File: config.mk
export PLATFORM = asap7
export DESIGN_NAME = fetch_unit
export DESIGN_NICKNAME = d
export VERILOG_FILES = /design/src/rtl/fetch_unit.sv
export SDC_FILE = /design/constraint.sdc
export NUM_CORES = 1
export LEC_CHECK = 0
export BUFFER_PORTS_ARGS = -buffer_cell BUFx2_ASAP7_75t_R
export CAP_MARGIN = 10
export CORE_MARGIN = 1
export CORE_UTILIZATION = 35
export CORNER = BC
export DETAILED_ROUTE_END_ITERATION = 16
export GPL_ROUTABILITY_DRIVEN = 1
export PLACE_DENSITY = 0.71
export SLEW_MARGIN = 20
export SYNTH_ARGS = -nofsm -noshare
export SYNTH_HDL_FRONTEND = slang
export SYNTH_SLANG_ARGS = --single-unit
File: constraint.sdc
# times in ps, capacitances in fF
create_clock -name clk -period 260 [get_ports clk]
set_input_delay 0 -clock clk [delete_from_list [all_inputs] [get_ports clk]]
set_output_delay 0 -clock clk [all_outputs]
set_load 1 [all_outputs]
File: src/rtl/fetch_unit.sv
// Program-counter / instruction-register stage for the control FSM.
// Holds PC and IR, drives the memory address, tracks halt state and counts fetches.
module fetch_unit #(
    parameter int                 AWIDTH   = 5,
    parameter int                 DWIDTH   = 8,
    parameter logic [AWIDTH-1:0]  RESET_PC = '0,
    parameter int                 CNTW     = 16
) (
    input  logic              clk,
    input  logic              rst,
    input  logic              mem_rd,
    input  logic              load_ir,
    input  logic              inc_pc,
    input  logic              load_pc,
    input  logic              halt,
    input  logic              sel,
    input  logic              resume,
    input  logic [DWIDTH-1:0] mem_rdata,
    output logic [2:0]        opcode,
    output logic [AWIDTH-1:0] ir_addr,
    output logic [AWIDTH-1:0] pc,
    output logic [AWIDTH-1:0] mem_addr,
    output logic              halted,
    output logic [CNTW-1:0]   instr_count
);

    logic [DWIDTH-1:0] ir;
    logic              capture;
    logic              capture_prev;

    assign capture  = load_ir && mem_rd;
    assign opcode   = ir[DWIDTH-1 -: 3];
    assign ir_addr  = ir[AWIDTH-1:0];
    assign mem_addr = sel ? pc : ir_addr;

    always_ff @(posedge clk) begin
        if (rst) begin
            pc           <= RESET_PC;
            ir           <= '0;
            halted       <= 1'b0;
            instr_count  <= '0;
            capture_prev <= 1'b0;
        end else if (halted) begin
            // Only resume is honoured while stopped; all other state is frozen.
            if (resume)
                halted <= 1'b0;
        end else begin
            if (halt)
                halted <= 1'b1;
            if (capture)
                ir <= mem_rdata;
            // ir_addr here is the IR before any same-cycle capture.
            if (load_pc)
                pc <= ir_addr;
            else if (inc_pc)
                pc <= pc + AWIDTH'(1);
            capture_prev <= capture;
            // The FSM holds load_ir for two cycles, so count only the rising edge.
            if (capture && !capture_prev && (instr_count != {CNTW{1'b1}}))
                instr_count <= instr_count + CNTW'(1);
        end
    end

endmodule

==> flow_metrics.py, run 1 <==
metrics = {
    "status": {
        "outcome": "completed",
    },
    "sta": {
        "layout_worst_path_cycle_share_pct": 82.50,
        "timing.max_slew.rel_slack_pct": 62.21,
        "worst_setup_skew_after_layout_ps": 2.576,
        "slew_at_the_pin_with_the_worst_max_slew_slack_ps": 120.9,
        "setup_violations": 0,
        "final_hold_viol_count": 0,
        "fin_worst_setup_slack_ps": 45.50,
        "report.final.slew_viol_count": 0,
        "setup_repair_after_global_routing_missed_its_margin": "false",
        "minimum_clock_period_ps": 214.5,
        "total_negative_slack_ps": 0,
        "timing.fmax_ghz": 4.662,
    },
    "clock_tree": {
        "cts.path.max_buffers": 2,
        "cts.repair.resized": 0,
        "cts_inserted_buffers": 5,
        "clock_root_cell": "BUFx2",
        "cts_htree_levels": 2,
        "cts_setup_buffers": 0,
        "clkLatencyLatePin_ps": 37,
        "numClockSinks": 31,
        "worst_setup_hold_path_clk_slew_ps": 22,
        "tritoncts": "done",
    },
    "power": {
        "power.density_mw_per_mm2": 12260,
        "static-leakage-power_nw": 17.73,
        "max-vdd-ir-drop_v": 0.002570,
    },
    "yosys": {
        "syn-mean-instance-area_sq_um": 0.1212,
        "synth.yosys.warnings": 1,
        "synth_cell_type_count": 27,
        "number_of_synthesized_register_bits": 31,
        "netlist_top_cells_count": "INVx1, DFFHQNx1, NAND2x1",
        "synth.most_common_cell": "INVx1",
        "gate_count_after_technology_mapping": 190,
        "netlist.area_leader.share_pct": 39.24,
        "synth_seq_area_share_pct": 39.24,
        "synthArstFlopShare_pct": 0,
        "synthesis.nets": 207,
        "yosys.area.top_type": "DFFHQNx1",
        "synth.cell_area_sq_um": 23.04,
        "synth_top_cells_by_area": "DFFHQNx1, INVx1, NAND2x1",
        "dominantRegCellSynth": "DFFHQNx1",
    },
    "grt": {
        "global_route_wire_length_before_repair_um": 770,
        "first_global_vias": 1798,
        "grt_util_all_layers_pct": 5.856,
        "largest_net_degree_at_the_start_of_global_routing": 26,
        "globalRouteOverflowTotal": 0,
    },
    "place": {
        "buffer_ports.inserted": 51,
        "detailedPlace.worstSlack_ps": 44.12,
        "placedInstanceArea_sq_um": 27.88,
        "globalplace.congestion": 0.5610,
        "dpl.cell_count": 292,
        "dp_hpwl_um": 349.6,
    },
    "worst_hold_path": {
        "min-delay-path-class": "primary input to flop",
        "worstHoldStart": "inc_pc",
        "holdPathStages": 4,
        "holdPathEnd": "pc[3]",
    },
    "die": {
        "die_area_sq_um": 102.3,
        "design.portCount": 52,
        "fp.coreArea_sq_um": 63.00,
        "die_height_um": 10.11,
        "horiz_die_dim_um": 10.11,
        "initial_utilization_pct": 36.57,
        "std_cell_rows": 29,
    },
    "worst_setup_path": {
        "critical-path-max-stage-delay_ps": 59,
        "path_cells": "OR5x1 -> OR3x2 -> OR4x1 -> OAI21x1 -> AND3x2",
        "critPathLaunchType": "flop",
        "regToRegSetupSlack_ps": 45,
        "worst-path-max-fanout": 8,
        "cpMaxStageDelayCell": "DFFHQNx1",
        "timing_worst_setup_path_type": "flop to flop",
        "reg2regPathDepth": 5,
        "critical_path_arrival_ps": 243,
        "worst_setup_path_end_kind": "flop",
        "endpoint_of_the_worst_register_to_register_path": "instr_count[11]",
        "crit_required_ps": 289,
        "setup.worst_path.start": "instr_count[0]",
        "crit-reg2reg-launch": "instr_count[0]",
    },
    "route": {
        "drtIter0Drc": 10,
        "drc_violations_left": 0,
        "drt-vias-per-instance": 5.740,
        "num_vias": 1854,
        "drt_pre_antenna_iters": 3,
        "ant_nets": 0,
        "wl_per_cell_um": 1.458,
        "final_wirelength_um": 471,
    },
    "finish": {
        "layout.filler_cells": 366,
        "stdcell_area_sq_um": 30.22,
        "layout-drive-gt1-share_pct": 45.28,
        "final_nets": 281,
        "num_antenna_cells": 0,
        "fin_cells": 323,
        "post-route-util_pct": 47.98,
        "multi_input_comb_area_sq_um": 11.72,
        "layout_overhead_on_the_synthesized_area_pct": 31.20,
        "ff_latch_area_sq_um": 9.040,
    },
    "run": {
        "drv_cap": 0,
    },
}
[metal layers]
metal	GRT usage (%)	vias up	wire [um]
M1	-	776	-
M2	12.65	946	184
M3	11.17	102	216
M4	2.555	30	46
M5	2.240	0	23
M6	0	0	0
M7	0	-	0
[power breakdown]
| group | switching [mW] | internal [mW] |
|---|---|---|
| Combinational | 0.0284 | 0.0361 |
| Sequential | 0.00789 | 0.187 |
| Clock | 0.0618 | 0.0491 |
| Total | 0.0981 | 0.273 |
[registers in the layout, indices dropped and copies added (netlist names)]
name and flops:
instr_count 16, ir 8, halted 1, capture_prev 1, pc 5
[critical path: cells and delay by family (launching register included)]
kind | cells | cell delay [ps]
flip-flops | 1 | 59
AO/OA/AOI/OAI | 1 | 11
AND/OR/NAND/NOR | 4 | 135
[through the flow]
stage / hold WS (ps) / power (mW)
floorplan: 10.71 / 0.2423
global placement: 19.30 / 0.2594
detailed placement: 19.19 / 0.2596
CTS: 0.9929 / 0.3746
global route: 0.1850 / 0.3827
finish: 1.913 / 0.3707
[layout make-up]
type	instances	area share (%)
Multi-Input combinational cell	114	38.78
Sequential cell	31	29.91
Timing Repair Buffer	75	18.14
Tap cell	58	5.596
Inverter	37	5.355
Clock buffer	8	2.219
[logic make-up (layout without fill, tap and decap cells)]
kind of cell,count (synthesis),count (layout),synth area share (%)
AND/OR/NAND/NOR,66,66,27.15
flip-flops,31,31,39.24
XOR/XNOR,4,4,2.911
AO/OA/AOI/OAI,44,44,20.82
buffers and inverters,45,120,9.873
[repair_timing]
item,CTS,global route
endpoints found under the setup margin,0,0
hold buffers,23,0
endpoints found under the hold margin,18,0
[worst max-delay path by stage]
stage                                  to  slack, ps  depth (start not counted)
after floorplan           instr_count[11]         60                          6
after CTS                 instr_count[11]         46                          5
after global placement    instr_count[11]         47                          5
after global routing      instr_count[11]         40                          5
after detailed placement  instr_count[11]         44                          5
final                     instr_count[11]         45                          5
[placed cells by master, fill, tap and decap left out]
master	count
BUFx2	80
INVx1	37
DFFHQNx1	31
NAND2x1	17
OA211x2	12
OA21x2	11
OR3x1	10
OR4x1	9
AO21x1	8
AND3x1	7
NOR2x1	7
OAI21x1	6
AND2x2	5
OR2x2	3
AOI21x1	3
AO22x1	2
AND3x2	2
XNOR2x1	2
NOR3x1	2
XNOR2x2	2
BUFx4f	2
NAND3x1	1
OR5x1	1
OR3x2	1
AND2x4	1
AO32x1	1
AO221x1	1
BUFx3	1
No activity file was read; power rests on OpenSTA's default activity.
==> inputs of run 2 (changes only) <==
clock period = 200 ps   (was 260 ps; I/O delays follow)
==> run 2 against run 1 <==
Against the previous run: sequential share of layout area fell by 1.4 points; wire length fell by 0.21%; utilization rose by 2.4 points; maximum frequency rose by 15%; clock-buffer cell count fell by 1; critical path depth did not move; critical endpoint unchanged; highest routed layer unchanged; first-iteration DRC count rose to 3.3 times the previous value; power rose by 35%.
==> flow_metrics.py, run 2 (synthesis gave the netlist of run 1 again) <==
metrics = {
    "clock_tree": {
        "worst_setup_hold_path_clk_slew_ps": 22,
        "cts_inserted_buffers": 5,
        "clkLatencyLatePin_ps": 37,
        "tritoncts": "done",
        "cts.path.max_buffers": 2,
        "cts_setup_buffers": 0,
        "clock_root_cell": "BUFx2",
        "cts_htree_levels": 2,
        "numClockSinks": 31,
    },
    "sta": {
        "timing.fmax_ghz": 5.381,
        "final_hold_viol_count": 0,
        "setup_repair_after_global_routing_missed_its_margin": "false",
        "setup_violations": 0,
        "report.final.slew_viol_count": 0,
        "timing.max_slew.rel_slack_pct": 74.51,
        "total_negative_slack_ps": 0,
        "layout_worst_path_cycle_share_pct": 92.92,
        "worst_setup_skew_after_layout_ps": 3.266,
        "slew_at_the_pin_with_the_worst_max_slew_slack_ps": 81.55,
        "minimum_clock_period_ps": 185.8,
    },
    "power": {
        "power.density_mw_per_mm2": 15730,
        "max-vdd-ir-drop_v": 0.003028,
        "static-leakage-power_nw": 20.29,
    },
    "worst_setup_path": {
        "worst_setup_path_end_kind": "flop",
        "cpMaxStageDelayCell": "DFFHQNx1",
        "crit_required_ps": 231,
        "critical-path-max-stage-delay_ps": 41,
        "path_cells": "OR5x1 -> OR3x2 -> OR4x1 -> OAI21x1 -> AND3x2",
        "reg2regPathDepth": 5,
        "timing_worst_setup_path_type": "flop to flop",
        "critPathLaunchType": "flop",
        "worst-path-max-fanout": 7,
        "critical_path_arrival_ps": 217,
    },
    "route": {
        "drt-vias-per-instance": 5.605,
        "drtIter0Drc": 33,
        "final_wirelength_um": 470,
        "drt_pre_antenna_iters": 2,
        "drc_violations_left": 0,
        "num_vias": 1900,
        "ant_nets": 0,
        "wl_per_cell_um": 1.386,
    },
    "die": {
        "horiz_die_dim_um": 10.11,
        "initial_utilization_pct": 36.57,
        "die_area_sq_um": 102.3,
        "design.portCount": 52,
        "fp.coreArea_sq_um": 63.00,
        "std_cell_rows": 29,
        "die_height_um": 10.11,
    },
    "grt": {
        "largest_net_degree_at_the_start_of_global_routing": 18,
        "first_global_vias": 1842,
        "grt_util_all_layers_pct": 5.983,
        "globalRouteOverflowTotal": 0,
        "global_route_wire_length_before_repair_um": 782,
    },
    "worst_hold_path": {
        "min-delay-path-class": "primary input to flop",
        "holdPathStages": 4,
    },
    "finish": {
        "max_flop_register": "instr_count",
        "layout.filler_cells": 351,
        "stdcell_area_sq_um": 31.76,
        "final_nets": 298,
        "num_antenna_cells": 0,
        "largest_reg_flops": 16,
        "ff_latch_area_sq_um": 9.040,
        "multi_input_comb_area_sq_um": 11.72,
        "layout_commonest_cell": "BUFx2",
        "biggestRegsByFlops": "instr_count: 16 flops, ir: 8 flops, pc: 5 flops",
        "layout_common_cells": "BUFx2, INVx1, DFFHQNx1, BUFx3, NAND2x1",
        "layout-drive-gt1-share_pct": 48.40,
        "layout_overhead_on_the_synthesized_area_pct": 37.85,
    },
    "place": {
        "placedInstanceArea_sq_um": 29.36,
        "buffer_ports.inserted": 51,
        "globalplace.congestion": 0.5586,
        "dp_hpwl_um": 370.8,
    },
    "status": {
        "outcome": "completed",
    },
    "run": {
        "drv_cap": 0,
    },
}
[run 2: cell count changes in the layout (fill, tap and decap cells not counted)]
cell    previous run  this run
BUFx2             80        79
BUFx4f             2         1
BUFx3              1        18
BUFx12             0         1
[run 2: timing repair]
action,CTS,global route
resized for setup,0,0
hold endpoints to repair,18,0
setup endpoints to repair,0,0
hold buffers,23,0
[run 2: per-layer routing]
layer  vias up  global-route usage (%)  routed length, um
M1         807                       -                  -
M5           0                   2.071                 23
M4          30                   2.839                 42
M3          98                   10.95                206
M2         965                   13.44                198
M6           0                       0                  0
M7           -                       0                  0
[run 2: layout make-up]
| class | count | share of cell area, % |
|---|---|---|
| well taps | 58 | 5.326 |
| repair buffers | 92 | 21.95 |
| flip-flops and latches | 31 | 28.47 |
| multi-input cells | 114 | 36.91 |
| inverters | 37 | 5.096 |
| clock buffers | 7 | 2.250 |
[run 2: critical path, delay by kind of cell (launching register included)]
| kind | cells | cell delay, ps |
|---|---|---|
| AND/OR/NAND/NOR | 4 | 128 |
| AO/OA/AOI/OAI | 1 | 11 |
| flip-flops | 1 | 41 |
[run 2: path summary, 6_finish.rpt]
| path | end | from | slack [ps] |
|---|---|---|---|
| worst max-delay path | instr_count[11] | instr_count[4] | 14 |
| worst min register to register | instr_count[15] | instr_count[15] | 40 |
| worst min-delay path | pc[3] | inc_pc | 2 |
| worst max register to register | instr_count[11] | instr_count[4] | 14 |
[run 2: power by group]
group / total [mW] / switching (mW) / internal (mW)
Sequential: 0.252 / 0.00806 / 0.244
Combinational: 0.0886 / 0.0396 / 0.0490
Clock: 0.159 / 0.0800 / 0.0793
Total: 0.499 / 0.128 / 0.372
[run 2: metrics by stage]
step                util (%)  hold WS [ps]  worst slack [ps]  cells  power [mW]
floorplan                  -         10.71            0.4657    190      0.3150
global placement       46.61         19.50             13.01    309      0.3398
detailed placement     46.61         19.42             10.80    309      0.3398
CTS                    50.41        0.7089             13.87    339      0.5019
global route           50.41         1.092             9.252    339      0.5135
finish                 50.41         2.083             14.16    339      0.4995
==> inputs of run 3 (changes only) <==
REMOVE_ABC_BUFFERS = 1   (was not set)
==> run 3 against run 2 <==
Against the previous run: sequential share of layout area fell by 0.10 points; clock skew fell by 0.11 ps; flip-flop and latch count did not move; combinational power barely moved; clock-buffer cell count rose by 1; register-to-register slack barely moved; utilization rose by 0.19 points; cell count rose by 0.59%; setup slack got worse by 0.66 ps; largest power group unchanged; highest routed layer unchanged.
==> flow_metrics.py, run 3 (synthesis gave the netlist of run 1 again) <==
metrics = {
    "status": {
        "outcome": "completed",
    },
    "finish": {
        "layout-drive-gt1-share_pct": 48.76,
        "layout_commonest_cell": "BUFx2",
        "stdcell_area_sq_um": 31.87,
        "num_antenna_cells": 0,
        "layout_overhead_on_the_synthesized_area_pct": 38.36,
        "largest_reg_flops": 16,
        "biggestRegsByFlops": "instr_count: 16 flops, ir: 8 flops, pc: 5 flops",
        "max_flop_register": "instr_count",
        "final_nets": 299,
        "layout_common_cells": "BUFx2, INVx1, DFFHQNx1, BUFx3, NAND2x1",
    },
    "sta": {
        "setup_violations": 0,
        "timing.fmax_ghz": 5.362,
        "layout_worst_path_cycle_share_pct": 93.25,
        "timing.max_slew.rel_slack_pct": 85.25,
        "slew_at_the_pin_with_the_worst_max_slew_slack_ps": 47.19,
        "hold_slack_ps": 0.5062,
        "report.final.slew_viol_count": 0,
        "worst_setup_skew_after_layout_ps": 3.157,
        "setup_repair_after_global_routing_missed_its_margin": "false",
        "fin_worst_setup_slack_ps": 13.50,
        "minimum_clock_period_ps": 186.5,
        "final_hold_viol_count": 0,
    },
    "clock_tree": {
        "clock_root_cell": "BUFx2",
        "tritoncts": "done",
        "worst_setup_hold_path_clk_slew_ps": 23,
        "numClockSinks": 31,
        "cts.path.max_buffers": 2,
        "cts_htree_levels": 2,
        "clkLatencyLatePin_ps": 37,
        "cts_inserted_buffers": 5,
        "cts.repair.resized": 0,
        "cts_setup_buffers": 0,
    },
    "die": {
        "std_cell_rows": 29,
        "initial_utilization_pct": 36.57,
        "die_area_sq_um": 102.3,
        "design.portCount": 52,
        "die_height_um": 10.11,
        "horiz_die_dim_um": 10.11,
        "fp.coreArea_sq_um": 63.00,
    },
    "route": {
        "drt-vias-per-instance": 5.801,
        "wl_per_cell_um": 1.396,
        "num_vias": 1978,
        "drt_pre_antenna_iters": 3,
        "ant_nets": 0,
        "final_wirelength_um": 476,
        "drtIter0Drc": 48,
        "drc_violations_left": 0,
    },
    "worst_setup_path": {
        "critical_path_arrival_ps": 216,
        "timing_worst_setup_path_type": "flop to flop",
        "crit_required_ps": 230,
        "worst-path-max-fanout": 7,
        "critPathLaunchType": "flop",
        "worst_setup_path_end_kind": "flop",
    },
    "worst_hold_path": {
        "min-delay-path-class": "primary input to flop",
    },
    "place": {
        "dp_hpwl_um": 359.7,
        "placedInstanceArea_sq_um": 29.45,
        "globalplace.congestion": 0.5339,
        "buffer_ports.inserted": 51,
        "detailedPlace.worstSlack_ps": 10.96,
    },
    "power": {
        "static-leakage-power_nw": 20.44,
        "power.density_mw_per_mm2": 15700,
        "max-vdd-ir-drop_v": 0.003505,
    },
    "run": {
        "drv_cap": 0,
    },
    "grt": {
        "global_route_wire_length_before_repair_um": 794,
        "largest_net_degree_at_the_start_of_global_routing": 26,
        "first_global_vias": 1954,
        "grt_util_all_layers_pct": 6.012,
        "globalRouteOverflowTotal": 0,
    },
}
run 3: final timing paths:
check,startpoint,end,depth (start not counted),slack [ps]
hold reg to reg,instr_count[15],instr_count[15],2,47
setup reg to reg,instr_count[4],instr_count[11],5,13
hold / removal,resume,halted,4,0.5
setup / recovery,instr_count[4],instr_count[11],5,13
run 3: where the power goes:
group | internal, mW | switching, mW
Sequential | 0.243 | 0.00822
Combinational | 0.0489 | 0.0396
Clock | 0.0799 | 0.0803
Total | 0.372 | 0.128
run 3: per-layer routing:
layer	wire, um	part of all wire, %	vias to the layer above	GRT usage (%)
M7	0	0	-	0
M6	0	0	0	0
M5	21	4.4	0	1.902
M4	46	9.7	32	2.717
M3	214	45	121	11.67
M2	193	41	1014	13.00
M1	-	-	811	-
run 3: final cells by class:
| class | instances | area (sq um) |
|---|---|---|
| Clock buffer | 8 | 0.7436 |
| Timing Repair Buffer | 93 | 7.057 |
| Sequential cell | 31 | 9.040 |
| Multi-Input combinational cell | 114 | 11.72 |
| Inverter | 37 | 1.618 |
| Tap cell | 58 | 1.691 |
| Fill cell | 367 | 31.13 |
run 3: repair_timing:
action | in CTS | in global routing
endpoints found under the setup margin | 0 | 0
hold endpoints to repair | 18 | 0
hold buffers | 23 | 0
run 3: critical path: stages (launching register included):
cell and delay [ps]:
DFFHQNx1 40, OR5x1 37, OR3x2 33, OR4x1 38
OAI21x1 11, AND3x2 20
run 3: through the flow:
| stage | util, % | std cells | total power [mW] | TNS, ps |
|---|---|---|---|---|
| after global routing | 50.59 | 341 | 0.5124 | 0 |
| after CTS | 50.59 | 341 | 0.5014 | 0 |
| after detailed placement | 46.75 | 310 | 0.3398 | 0 |
| after floorplan | - | 182 | 0.3081 | -90.51 |
| final | 50.59 | 341 | 0.5004 | 0 |
| after global placement | 46.75 | 310 | 0.3392 | 0 |
